--- src/rtl/spm_result_tx_pkg.sv ---
// Shared types and constants for the SPM result framer.
package spm_result_tx_pkg;

  localparam int SAMPLE_W = 16;
  localparam int BYTE_W   = 8;

  localparam logic [BYTE_W-1:0] HEADER_DEFAULT = 8'hA5;

  typedef logic [SAMPLE_W-1:0] sample_t;
  typedef logic [BYTE_W-1:0]   byte_t;

  typedef enum logic [2:0] {
    ST_IDLE   = 3'd0,
    ST_HDR    = 3'd1,
    ST_LEN    = 3'd2,
    ST_WAIT_S = 3'd3,
    ST_HI     = 3'd4,
    ST_LO     = 3'd5,
    ST_CSUM   = 3'd6
  } state_e;

  // States that present a byte to the uart write port.
  function automatic logic is_emit_state(input state_e s);
    return (s == ST_HDR) || (s == ST_LEN) || (s == ST_HI) ||
           (s == ST_LO)  || (s == ST_CSUM);
  endfunction

endpackage

--- src/rtl/spm_result_tx_if.sv ---
// Sample input handshake plus uart transmit-FIFO write port.
// master = sample producer / FIFO side, slave = the framer.
interface spm_result_tx_if;
  import spm_result_tx_pkg::*;

  sample_t sample_in;
  logic    sample_valid;
  logic    sample_ready;
  logic    tx_full;
  byte_t   tx_data;
  logic    write_tx_data;

  modport master (
    output sample_in, sample_valid, tx_full,
    input  sample_ready, tx_data, write_tx_data
  );

  modport slave (
    input  sample_in, sample_valid, tx_full,
    output sample_ready, tx_data, write_tx_data
  );

endinterface

--- src/rtl/spm_result_tx.sv ---
// Frames FRAME_LEN 16-bit samples as HEADER, LEN, hi/lo bytes, XOR checksum into the uart TX FIFO.
// First byte 1 cycle after a pending sample in IDLE; tx_full or enable=0 hold the current byte.
module spm_result_tx
  import spm_result_tx_pkg::*;
#(
  parameter int    FRAME_LEN = 8,
  parameter byte_t HEADER    = HEADER_DEFAULT
) (
  input  logic              clk,
  input  logic              reset,
  input  logic              enable,
  spm_result_tx_if.slave    io,
  output logic              busy,
  output logic              frame_done
);

  localparam byte_t LEN_BYTE = byte_t'(FRAME_LEN);

  state_e  state_q, state_d;
  byte_t   count_q, count_d;
  byte_t   csum_q, csum_d;
  sample_t sample_q, sample_d;
  logic    frame_done_q, frame_done_d;

  logic    emit;
  logic    wr_en;
  byte_t   tx_byte;

  always_ff @(posedge clk) begin
    if (reset) begin
      state_q      <= ST_IDLE;
      count_q      <= '0;
      csum_q       <= '0;
      sample_q     <= '0;
      frame_done_q <= 1'b0;
    end else begin
      state_q      <= state_d;
      count_q      <= count_d;
      csum_q       <= csum_d;
      sample_q     <= sample_d;
      frame_done_q <= frame_done_d;
    end
  end

  // Every transition out of a byte state is gated by wr_en, so a byte is
  // written exactly once no matter how long tx_full or enable stall it.
  always_comb begin
    state_d      = state_q;
    count_d      = count_q;
    csum_d       = csum_q;
    sample_d     = sample_q;
    frame_done_d = frame_done_q;
    if (enable) begin
      frame_done_d = 1'b0;
      case (state_q)
        ST_IDLE: begin
          if (io.sample_valid) state_d = ST_HDR;
        end
        ST_HDR: begin
          if (wr_en) state_d = ST_LEN;
        end
        ST_LEN: begin
          if (wr_en) begin
            csum_d  = LEN_BYTE;
            state_d = ST_WAIT_S;
          end
        end
        ST_WAIT_S: begin
          if (io.sample_valid) begin
            sample_d = io.sample_in;
            state_d  = ST_HI;
          end
        end
        ST_HI: begin
          if (wr_en) begin
            csum_d  = csum_q ^ sample_q[15:8];
            state_d = ST_LO;
          end
        end
        ST_LO: begin
          if (wr_en) begin
            csum_d  = csum_q ^ sample_q[7:0];
            count_d = count_q + 8'd1;
            state_d = ((count_q + 8'd1) == LEN_BYTE) ? ST_CSUM : ST_WAIT_S;
          end
        end
        ST_CSUM: begin
          if (wr_en) begin
            count_d      = '0;
            csum_d       = '0;
            frame_done_d = 1'b1;
            state_d      = ST_IDLE;
          end
        end
        default: state_d = ST_IDLE;
      endcase
    end
  end

  always_comb begin
    tx_byte = '0;
    case (state_q)
      ST_HDR:  tx_byte = HEADER;
      ST_LEN:  tx_byte = LEN_BYTE;
      ST_HI:   tx_byte = sample_q[15:8];
      ST_LO:   tx_byte = sample_q[7:0];
      ST_CSUM: tx_byte = csum_q;
      default: tx_byte = '0;
    endcase
    emit             = is_emit_state(state_q);
    wr_en            = emit & enable & ~io.tx_full;
    io.write_tx_data = wr_en;
    io.tx_data       = tx_byte;
    io.sample_ready  = (state_q == ST_WAIT_S) & enable;
    busy             = (state_q != ST_IDLE);
    frame_done       = frame_done_q;
  end

endmodule

--- src/flat_wrapper.sv ---
// flat-port wrapper written by rule: the top's interface ports become plain ports
module spm_result_tx_flat import spm_result_tx_pkg::*;
#(
  parameter int    FRAME_LEN = 8,
  parameter byte_t HEADER    = HEADER_DEFAULT
)
  (clk, reset, enable, busy, frame_done, io_sample_in, io_sample_valid, io_tx_full, io_sample_ready, io_tx_data, io_write_tx_data);
  spm_result_tx_if io_i ();
  input  logic clk;
  input  logic reset;
  input  logic enable;
  output logic busy;
  output logic frame_done;
  input wire logic [$bits(io_i.sample_in)-1:0] io_sample_in;
  input wire logic [$bits(io_i.sample_valid)-1:0] io_sample_valid;
  input wire logic [$bits(io_i.tx_full)-1:0] io_tx_full;
  output wire logic [$bits(io_i.sample_ready)-1:0] io_sample_ready;
  output wire logic [$bits(io_i.tx_data)-1:0] io_tx_data;
  output wire logic [$bits(io_i.write_tx_data)-1:0] io_write_tx_data;
  assign io_i.sample_in = io_sample_in;
  assign io_i.sample_valid = io_sample_valid;
  assign io_i.tx_full = io_tx_full;
  assign io_sample_ready = io_i.sample_ready;
  assign io_tx_data = io_i.tx_data;
  assign io_write_tx_data = io_i.write_tx_data;
  spm_result_tx #(.FRAME_LEN(FRAME_LEN), .HEADER(HEADER)) u_core (.clk(clk), .reset(reset), .enable(enable), .io(io_i), .busy(busy), .frame_done(frame_done));
endmodule
--- config.mk ---
export PLATFORM = ihp-sg13g2
export DESIGN_NAME = spm_result_tx_flat
export DESIGN_NICKNAME = d
export VERILOG_FILES = /design/src/rtl/spm_result_tx_pkg.sv /design/src/rtl/spm_result_tx_if.sv /design/src/rtl/spm_result_tx.sv /design/src/flat_wrapper.sv
export SDC_FILE = /design/constraint.sdc
export NUM_CORES = 1
export LEC_CHECK = 0
export BUFFER_PORTS_ARGS = -buffer_cell sg13g2_buf_2
export CORE_UTILIZATION = 40
export DETAILED_ROUTE_END_ITERATION = 16
export PLACE_DENSITY_LB_ADDON = 0.12
export SLEW_MARGIN = 20
export SYNTH_ARGS = -nofsm -noshare
export SYNTH_HDL_FRONTEND = slang
export SYNTH_SLANG_ARGS = --single-unit
--- constraint.sdc ---
create_clock -name clk -period 1.2 [get_ports clk]
set_input_delay 0.12 -clock clk [delete_from_list [all_inputs] [get_ports clk]]
set_output_delay 0.12 -clock clk [all_outputs]
set_load 0.03 [all_outputs]
; Word-level counts from Yosys, hierarchy flattened
; Cells that the tools add are included.
[totals]
in_bits = 21
elab_cells = 57
regBits = 36
out_inout_bits = 12
[op_classes]
n_bitwise = 6
n_addsub = 1
n_eq_ne = 14
reduce_logical = 12
n_mux = 19
[ops]
columns = operator, n
row1 = $mux 8, 5
row2 = $pmux 8 s5, 1
row3 = $pmux 8 s4, 1
row4 = $mux 3, 8
row5 = $pmux 3 s7, 1
row6 = $pmux 8 s2, 1
row7 = $xor 8x8->8, 2
row8 = $ne 2x2->1 const B, 7
row9 = $eq 3x3->1 const B, 3
row10 = $add 8x1->8 const B, 1
row11 = $eq 8x4->1 const B, 1
row12 = $reduce_and 8->1, 1
row13 = $eq 3x2->1 const B, 2
row14 = $reduce_and 6->1, 1
row15 = $logic_or 1x1->1, 4
row16 = $reduce_and 4->1, 1
row17 = $reduce_bool 4->1, 1
row18 = $and 1x1->1, 3
row19 = $eq 3x1->1 const B, 1
row20 = $logic_not 3->1, 1
row21 = $reduce_and 3->1, 1
row22 = $reduce_bool 3->1, 1
row23 = $mux 1, 2
row24 = $reduce_bool 2->1, 1
row25 = $not 1->1, 1

; Logic depth before layout (Yosys ltp)
; Gate-level depths: netlist (run 1).
[logic_depth]
depth_word = 9
mapped_depth = 7
mapped_depth_nobuf = 4

; Worst setup path after synthesis (run 1)
; No wires, ideal clock.
[synth_timing]
path_kind = register to output
startpoint = register u_core.state_q[1]
endpoint = output io_write_tx_data
slack_ns = 0.185
n_path_buf = 2
required_time_ns = 1.080
t_arrival_ns = 0.895
stages_incl_launch_ff = 6
cell_sequence = dfrbpq_1 buf_2 buf_2 nor2_1 nand2_1 and2_1
[synth_via]
elab_chain_cells = 7
elab_cells_between_ends = 11
cone_classes = 5 x eq/ne / 2 x bitwise / 4 x reduce/logical
[synth_lines]
columns = item, line
row1 = start: declaration, spm_result_tx.sv:19  ; state_e state_q, state_d;
row2 = start signal: assignment, spm_result_tx.sv:37  ; state_q <= state_d;
row3 = $eq 3x1->1 / $eq 3x2->1 (equally long branches), spm_result_tx_pkg.sv:24  ; return (s == ST_HDR) || (s == ST_LEN) || (s == ST_HI) ||
row4 = $logic_or 1x1->1 (3 in series), spm_result_tx_pkg.sv:24
row5 = $logic_or 1x1->1 *, spm_result_tx_pkg.sv:25  ; (s == ST_LO) || (s == ST_CSUM);
row6 = $and 1x1->1 * (2 in series), spm_result_tx.sv:111  ; wr_en = emit & enable & ~io.tx_full;
row7 = end: declaration, flat_wrapper.sv:19  ; output wire logic [$bits(io_i.write_tx_data)-1:0] io_write_tx_data;
; Mark *: on every way between the ends. The rest lies on a longest branch, timed or not.

; Worst setup path in the final report (run 1)
[layout_timing]
startpoint = register u_core.state_q[2]
endpoint = output io_tx_data[3]
[layout_via]
elab_chain_cells = 2
elab_cells_between_ends = 6
cone_classes = 5 x eq/ne / 1 x mux
[layout_lines]
columns = item, line
row1 = "$eq 3x3->1, or another cell as far along", spm_result_tx.sv:102  ; case (state_q)
row2 = $pmux 8 s5 *, spm_result_tx.sv:102
row3 = end: declaration, flat_wrapper.sv:18  ; output wire logic [$bits(io_i.tx_data)-1:0] io_tx_data;
; Marks and branches as above.

==> impl_metrics.ini, run 1 <==
[setup_path]
worstPathArrival_ps = 1010
end_kind = output pin
cp_max_fo = 6
r2r_start = u_core.state_q[1]$_SDFFE_PP0P_
cp.required_ps = 1080
regToRegSetupSlack_ps = 80
rr_endpoint = u_core.csum_q[7]$_SDFFE_PP0P_
worstSetupPathType = flop to output pin
reg2reg_depth = 4
cp-start-kind = flop

[min_path]
whs_path_depth = 3
holdPathEnd = u_core.sample_q[0]$_SDFFE_PP0P_
hold_path_startpoint = io_sample_in[0]
hold_class = input port to flop

[timing]
holdWs_ps = 54.68
slew_violations = 0
clock_skew_ps = 6.645
hold_viol = 0
fmax_ghz = 0.8829
fin_ws_ps = 67.39
finalWorstPathRequiredPeriod_ps = 1133
setup_viol = 0
rsz0062_at_grt = true
relSlewSlack = 0.8536
setup-tns-final_ps = 0
fin_crit_sh = 0.9438
drv_fanout = 0
tightest_slew_ps = 367.2

[clock_tree]
clk_path_buf_depth = 2
htreeDepth = 3
cts_tree = built
clock_latency_ps = 230
numCtsBuffers = 9
cts_sinks = 36
ctsHoldBuffers = 0
root_buffer = buf_4
clk_pin_slew_ps = 50

[floorplan]
fp.coreArea_um2 = 10050
start_util = 0.4186
ios = 33
die_height_um = 137.5
die_area_um2 = 18920
die_w_um = 137.5
taps = 0
row_count = 26

[grt]
antenna_found_initial = 0
grt_max_degree = 9
grt.overflow.total = 0
grt_pass1_wl_mm = 12.17
track_usage = 0.05729
grt_pass1_vias = 2043

[layout]
multi_input_area_um2 = 2163
syn_to_final_growth_pct = 17.90
layout_commonest_cell = buf_2
layout_common_cells = 38 x buf_2, 36 x tiehi, 33 x nand2_1, 33 x dfrbpq_1, 21 x nor2_1
nFillCells = 637
diodes = 0
fin_nets = 374
seq_area_um2 = 1769
drive_above_1_share = 0.2676

[route]
drt-total-wl_mm = 7.706
drt-metal2-wl_mm = 3.967
dr_total_vias = 1934
metal3WireLength_mm = 3.646
post_drt_wl_per_cell_um = 21.71
first_iter_violations = 97
vias_per_cell = 5.448
wl_metal4_um = 88
detail-route-antenna-nets = 0
drc = 0
first_pass_iters = 4

[synth]
ys_seq_elements = 36
postSynthCellCount = 268
synth-warning-count = 1
mappedNetlistArea_um2 = 4206
seq_area_frac_synth = 0.4194
avgSynthCellArea_um2 = 15.69
ys.flop_type = dfrbpq_1
synth.distinct_cells = 34

[placed_design]
hpwl_mm = 5.994
dp_slack_ps = 38.65
io_buffers = 32
gp_congestion = 0.4693

[power]
peakVddDrop_mv = 3.658
power_density_nw_per_um2 = 486.4
power_leakage_nw = 331.9

[run]
max-cap-violations = 0

[outcome]
outcome = complete, no violations
-- timing repair --
action,in CTS,in global routing
pin swaps,1,4
setup buffers,2,3
setup endpoints to repair,9,19
resized for setup,10,21
-- power by group --
| group | total (W) | switching, W | internal (W) |
|---|---|---|---|
| combinational | 0.000199 | 0.000118 | 0.0000812 |
| clock | 0.000579 | 0.000294 | 0.000285 |
| sequential | 0.00163 | 0.00000502 | 0.00163 |
-- cell families (layout without fill, tap and decap cells) --
family / after synthesis / in the layout / synth area share
buf+inv: 27 / 79 / 0.07378
mux: 18 / 18 / 0.07766
simple gates: 127 / 127 / 0.2684
flops: 36 / 36 / 0.4194
xor+xnor: 5 / 5 / 0.01726
other cells: 1 / 36 / 0.001726
compound gates: 54 / 54 / 0.1419
-- worst max-delay path, stage by stage, from the launching register on --
cell	delay [ps]
dfrbpq_2	220
buf_2	130
inv_2	100
nor2_2	100
a22oi_1	90
inv_1	40
buf_2	110
-- final cells by class --
class	instances	area share
clock buffers	9	0.02634
multi-input cells	204	0.4362
inverters	9	0.01061
clock inverters	4	0.004391
flip-flops and latches	36	0.3568
tie cells	36	0.05269
repair buffers	57	0.1131
-- flip-flops by register name, summed over array words and instances (netlist names) --
signal,cells
u_core.count_q,8
u_core.frame_done,1
u_core.sample_q,16
u_core.state_q,3
u_core.csum_q,8
-- how the worst max path moves through the flow --
| stage | from | to | slack (ps) | depth (start not counted) |
|---|---|---|---|---|
| after floorplan | u_core.state_q[1]$_SDFFE_PP0P_ | io_write_tx_data | 180 | 5 |
| after global placement | u_core.state_q[1]$_SDFFE_PP0P_ | u_core.csum_q[6]$_SDFFE_PP0P_ | 80 | 4 |
| after detailed placement | u_core.state_q[2]$_SDFFE_PP0P_ | u_core.csum_q[0]$_SDFFE_PP0P_ | 40 | 4 |
| after CTS | u_core.state_q[0]$_SDFFE_PP0P_ | io_write_tx_data | 9 | 6 |
| after global routing | u_core.state_q[2]$_SDFFE_PP0P_ | io_tx_data[3] | -20 | 6 |
| final | u_core.state_q[2]$_SDFFE_PP0P_ | io_tx_data[3] | 70 | 6 |
-- synthesized netlist by cell type, types with 4 or more instances --
library cell,n,share of area
mux2_1,18,0.078
and2_1,13,0.028
inv_1,9,0.012
nand2_2,10,0.026
nand2_1,36,0.062
xnor2_1,5,0.017
a21o_1,6,0.018
nor3_1,11,0.024
a21oi_2,11,0.038
nor2_1,25,0.043
a21oi_1,17,0.037
buf_4,5,0.017
buf_1,5,0.0086
dfrbpq_1,36,0.42
buf_2,4,0.0086
nor2b_1,4,0.0086
a22oi_1,8,0.021
nand2b_1,8,0.017
o21ai_1,10,0.022
-- routing by layer --
layer   vias up  part of all wire  global-route usage
Metal4        2             0.011                   0
Metal5        -           0.00052                   0
Metal2      837              0.51              0.1338
Metal3       25              0.47             0.09923
Metal1     1070                 -                   -
-- through the flow --
stage | util | instance area, um^2 | power, W | std cells
3_5_place_dp | 0.4635 | 4658 | 0.001829 | 337
3_3_place_gp | 0.4635 | 4658 | 0.001827 | 337
2_1_floorplan | - | 4460 | 0.001769 | 303
5_1_grt | 0.4935 | 4959 | 0.002510 | 355
4_1_cts | 0.4828 | 4852 | 0.002421 | 352
6_report | 0.4935 | 4959 | 0.002412 | 355
Power figures use the tool's default switching activity.
==> run 2, diff against run 1 <==
--- a/config.mk
+++ b/config.mk
@@ -6,8 +6,9 @@
 export NUM_CORES = 1
 export LEC_CHECK = 0
 export BUFFER_PORTS_ARGS = -buffer_cell sg13g2_buf_2
-export CORE_UTILIZATION = 40
+export CORE_UTILIZATION = 58
 export DETAILED_ROUTE_END_ITERATION = 16
+export GPL_TIMING_DRIVEN = 0
 export PLACE_DENSITY_LB_ADDON = 0.12
 export SLEW_MARGIN = 20
 export SYNTH_ARGS = -nofsm -noshare
==> impl_metrics.ini, run 2 (synthesized netlist as in run 1, its figures left out) <==
[route]
drt-total-wl_mm = 8.527
vias_per_cell = 5.797
first_pass_iters = 4
drc = 0
post_drt_wl_per_cell_um = 23.05
detail-route-antenna-nets = 0
dr_total_vias = 2145
first_iter_violations = 108

[grt]
grt_pass1_vias = 2064
grt.overflow.total = 0
antenna_found_initial = 0
grt_max_degree = 9
grt_pass1_wl_mm = 12.74
track_usage = 0.08085

[power]
peakVddDrop_mv = 16.77
p_total_w = 0.002484
power_density_nw_per_um2 = 456.9
power_leakage_nw = 144.7

[timing]
clock_skew_ps = 8.159
fmax_ghz = 0.8082
finalWorstPathRequiredPeriod_ps = 1237
rsz0062_at_grt = true
fin_crit_sh = 1.031
fin_ws_ps = -37.25
slew_violations = 0
relSlewSlack = 0.8901
hold_viol = 0
drv_fanout = 0
setup_viol = 2
tightest_slew_ps = 275.5

[layout]
top_register = u_core.sample_q
nFillCells = 272
largest_reg_flops = 16
drive_above_1_share = 0.2811
layout_commonest_cell = tiehi
fin_nets = 389
fin_area_um2 = 5436
layout_common_cells = 36 x tiehi, 34 x nand2_1, 33 x buf_2, 33 x dfrbpq_1, 23 x nor2_1
syn_to_final_growth_pct = 29.25
top_regs = u_core.sample_q (16), u_core.count_q (8), u_core.csum_q (8)
diodes = 0

[clock_tree]
clk_path_buf_depth = 2
clock_latency_ps = 220
cts_tree = built
htreeDepth = 3
numCtsBuffers = 9
ctsHoldBuffers = 0
root_buffer = buf_4
clk_pin_slew_ps = 40
cts_sinks = 36

[setup_path]
worstSetupPathType = flop to output pin
worstPathArrival_ps = 1120
cp-start-kind = flop
cp_max_fo = 8
regToRegSetupSlack_ps = 50
rr_endpoint = u_core.count_q[6]$_SDFFE_PP0P_
end_kind = output pin
cp.required_ps = 1080
reg2reg_depth = 7
r2r_start = u_core.state_q[1]$_SDFFE_PP0P_

[outcome]
violations = negative setup slack
outcome = finished with violations

[floorplan]
taps = 0
fp.coreArea_um2 = 7025
die_area_um2 = 14440
row_count = 22
start_util = 0.5987
die_height_um = 120.2
ios = 33
die_w_um = 120.2

[min_path]
whs_path_depth = 3
hold_path_startpoint = io_sample_in[1]
hold_class = input port to flop
holdPathEnd = u_core.sample_q[1]$_SDFFE_PP0P_

[placed_design]
gp_congestion = 0.4746
hpwl_mm = 6.012
io_buffers = 31
dpl_cell_area_um2 = 4821

[run]
max-cap-violations = 0
[run 2: cell types whose count changed in the layout (fill, tap and decap cells not counted), moves of 4 or more]
cell and change:
buf_16 +6, buf_8 +8, buf_1 +4, buf_2 -5
[run 2: worst max-delay path, stage by stage, from the launching register on]
cell,delay (ps)
dfrbpq_2,200
buf_8,80
buf_16,70
buf_8,70
buf_16,70
a21oi_2,30
nor3_2,140
a21o_1,140
buf_8,100
[run 2: worst max path at each step]
stage / start / end / slack, ps
after floorplan: u_core.state_q[1]$_SDFFE_PP0P_ / io_write_tx_data / 180
after global placement: u_core.state_q[1]$_SDFFE_PP0P_ / io_tx_data[4] / 110
after detailed placement: u_core.state_q[1]$_SDFFE_PP0P_ / io_tx_data[4] / -170
after CTS: u_core.state_q[1]$_SDFFE_PP0P_ / io_tx_data[4] / -30
after global routing: u_core.state_q[0]$_SDFFE_PP0P_ / io_tx_data[0] / -90
final: u_core.state_q[0]$_SDFFE_PP0P_ / io_tx_data[0] / -40
[run 2: power breakdown]
part           internal, W  switching (W)
sequential         0.00163     0.00000332
clock             0.000285       0.000284
combinational     0.000141       0.000142
[run 2: what timing repair did]
item | in CTS | in global routing
resized for setup | 35 | 16
setup endpoints to repair | 19 | 18
setup buffers | 2 | 10
pin swaps | 4 | 13
[run 2: through the flow]
| stage | setup slack, ps | instances | hold WS (ps) | utilization | TNS, ps |
|---|---|---|---|---|---|
| after floorplan | 184.5 | 303 | 219.2 | - | 0 |
| after global placement | 111.3 | 334 | 287.1 | 0.6748 | 0 |
| after detailed placement | -166.0 | 345 | 289.4 | 0.6862 | -1680 |
| after CTS | -26.65 | 360 | 51.93 | 0.7456 | -45.54 |
| after global routing | -88.37 | 370 | 42.31 | 0.7738 | -518.1 |
| final | -37.25 | 370 | 62.38 | 0.7738 | -41.74 |
[run 2: layer usage]
| layer | wire, um | share of wire | vias to the layer above | GRT usage |
|---|---|---|---|---|
| Metal2 | 4224 | 0.50 | 936 | 0.2119 |
| Metal4 | 736 | 0.086 | 0 | 0.0003311 |
| Metal5 | 0 | 0 | - | 0 |
| Metal3 | 3566 | 0.42 | 109 | 0.1219 |
| Metal1 | - | - | 1100 | - |
[run 2: area by class of cell]
| class | instances | area [um^2] | area share |
|---|---|---|---|
| buffer | 18 | 344.7 | 0.06342 |
| tie | 36 | 261.3 | 0.04806 |
| sequential | 36 | 1769 | 0.3254 |
| clock buffer | 9 | 130.6 | 0.02403 |
| timing repair buffer | 54 | 689.5 | 0.1268 |
| clock inverter | 4 | 21.77 | 0.004005 |
| inverter | 9 | 48.99 | 0.009012 |
| multi-input combinational | 204 | 2170 | 0.3992 |
==> run 3, diff against run 2 <==
--- a/config.mk
+++ b/config.mk
@@ -6,7 +6,7 @@
 export NUM_CORES = 1
 export LEC_CHECK = 0
 export BUFFER_PORTS_ARGS = -buffer_cell sg13g2_buf_2
-export CORE_UTILIZATION = 58
+export CORE_UTILIZATION = 63
 export DETAILED_ROUTE_END_ITERATION = 16
 export GPL_TIMING_DRIVEN = 0
 export PLACE_DENSITY_LB_ADDON = 0.12
==> constraint.sdc (replaced) <==
create_clock -name clk -period 1.5 [get_ports clk]
set_input_delay 0.15 -clock clk [delete_from_list [all_inputs] [get_ports clk]]
set_output_delay 0.15 -clock clk [all_outputs]
set_load 0.03 [all_outputs]
==> impl_metrics.ini, run 3 (synthesized netlist as in run 1, its figures left out) <==
[outcome]
outcome = complete, no violations

[route]
dr_total_vias = 2051
detail-route-antenna-nets = 0
post_drt_wl_per_cell_um = 22.23
first_iter_violations = 90
drc = 0
drt-total-wl_mm = 7.958
vias_per_cell = 5.729
first_pass_iters = 5

[floorplan]
start_util = 0.6531
row_count = 21
fp.coreArea_um2 = 6439
taps = 0
die_height_um = 116.7
die_w_um = 116.7
die_area_um2 = 13620
ios = 33

[setup_path]
r2r_start = u_core.state_q[1]$_SDFFE_PP0P_
reg2reg_depth = 8
crit_cells = 8
cp_top_family = buffers and inverters
cp_max_fo = 8
worstSetupPathType = flop to output pin
crit_slowest_cell = dfrbpq_2
path_buf_inv = 5
crit_chain = buf_2 > buf_4 > buf_2 > buf_4 > nor2_2 > a22oi_1 > nor2_1 > buf_2
cp_slowest_stage_delay_ps = 220
regToRegSetupSlack_ps = 260
cp.required_ps = 1350
cp-start-kind = flop
rr_endpoint = u_core.sample_q[6]$_SDFFE_PP0P_
cpMostUsedCell = buf_2
end_kind = output pin
worstPathArrival_ps = 1230

[layout]
layout_common_cells = 36 x buf_2, 36 x nand2_1, 36 x tiehi, 35 x dfrbpq_1, 24 x nor2_1
top_regs = u_core.sample_q (16), u_core.count_q (8), u_core.csum_q (8)
syn_to_final_growth_pct = 19.46
diodes = 0
top_register = u_core.sample_q
largest_reg_flops = 16
fin_nets = 377
drive_above_1_share = 0.2458

[power]
power_leakage_nw = 116.6
p_sw_frac = 0.1765
clockPowerShare = 0.241
peakVddDrop_mv = 3.110
p_int_w = 0.001596
p_comb_frac = 0.085
power_density_nw_per_um2 = 385.7
switching_power_w = 0.0003419
p_seq_frac = 0.674
p_total_w = 0.001938

[clock_tree]
cts_resized = 6
cts_sinks = 36
root_buffer = buf_4
clock_latency_ps = 230
cts_tree = built
ctsHoldBuffers = 0
htreeDepth = 3
postCtsSetupRepairBufs = 0
clk_path_buf_depth = 2
clk_pin_slew_ps = 40
numCtsBuffers = 9

[timing]
tightest_slew_ps = 258.5
relSlewSlack = 0.8969
clock_skew_ps = 3.685
setup-tns-final_ps = 0
drv_fanout = 0
rsz0062_at_grt = false
setup_viol = 0
finalWorstPathRequiredPeriod_ps = 1379
hold_viol = 0
fmax_ghz = 0.7252
fin_crit_sh = 0.9193
slew_violations = 0

[min_path]
holdPathEnd = u_core.sample_q[8]$_SDFFE_PP0P_
whs_path_depth = 3
hold_path_startpoint = io_sample_in[8]
hold_class = input port to flop

[grt]
grt_pass1_wl_mm = 12.90
grt.overflow.total = 0
grt_pass1_vias = 2067
antenna_found_initial = 0
track_usage = 0.08560
grt_max_degree = 9

[placed_design]
gp_congestion = 0.4886
hpwl_mm = 6.141
io_buffers = 31

[run]
max-cap-violations = 0
[run 3: changes by cell type in the layout (fill, tap and decap cells not counted), moves of 3 or more]
cell / previous run / this run
buf_1: 16 / 11
buf_16: 6 / 1
buf_2: 33 / 36
buf_4: 15 / 18
buf_8: 11 / 3
[run 3: power groups by stage]
stage | sequential, W | combinational, W | clock [W]
after floorplan | 0.00132 | 0.0000952 | 0
after global placement | 0.00132 | 0.000145 | 0
after detailed placement | 0.00132 | 0.000153 | 0
after CTS | 0.00130 | 0.000157 | 0.000474
after global routing | 0.00130 | 0.000180 | 0.000513
final | 0.00131 | 0.000165 | 0.000468
[run 3: worst max-delay path by stage]
stage,start,endpoint,slack [ps]
after floorplan,u_core.state_q[1]$_SDFFE_PP0P_,io_write_tx_data,450
after global placement,u_core.state_q[1]$_SDFFE_PP0P_,io_tx_data[4],390
after detailed placement,u_core.state_q[1]$_SDFFE_PP0P_,io_tx_data[1],120
after CTS,u_core.state_q[0]$_SDFFE_PP0P_,io_tx_data[7],10
after global routing,u_core.state_q[2]$_SDFFE_PP0P_,io_tx_data[7],10
final,u_core.state_q[1]$_SDFFE_PP0P_,io_tx_data[1],120
[run 3: layout make-up]
class                      instances  area [um^2]
inverter                           9        48.99
sequential                        36         1765
clock inverter                     4        21.77
tie                               36        261.3
clock buffer                       9        130.6
timing repair buffer              42        390.1
fill                             281         1415
buffer                            18        263.1
multi-input combinational        204         2143
[run 3: routing by layer]
metal   vias up  GRT usage  wire length [um]
Metal5        -          0                 0
Metal2      900     0.2283              4081
Metal1     1072          -                 -
Metal4        0   0.003858               467
Metal3       79     0.1249              3410
[run 3: worst register-to-register path, delay by kind of cell, from the launching register on]
family | cells | stage delay (ps)
AOI/OAI and AO/OA | 1 | 60
and+or+nand+nor | 3 | 340
buffers and inverters | 4 | 490
DFF | 1 | 220
[run 3: metrics by stage]
stage | hold slack [ps] | cells | setup slack (ps) | utilization | cell area, um^2
3_3_place_gp | 285.3 | 334 | 389.7 | 0.7363 | 4741
5_1_grt | 56.95 | 358 | 9.528 | 0.7802 | 5024
4_1_cts | 73.75 | 358 | 13.00 | 0.7751 | 4991
6_report | 79.49 | 358 | 121.1 | 0.7802 | 5024
2_1_floorplan | 249.2 | 303 | 454.5 | - | 4460
3_5_place_dp | 287.4 | 345 | 121.7 | 0.7487 | 4821
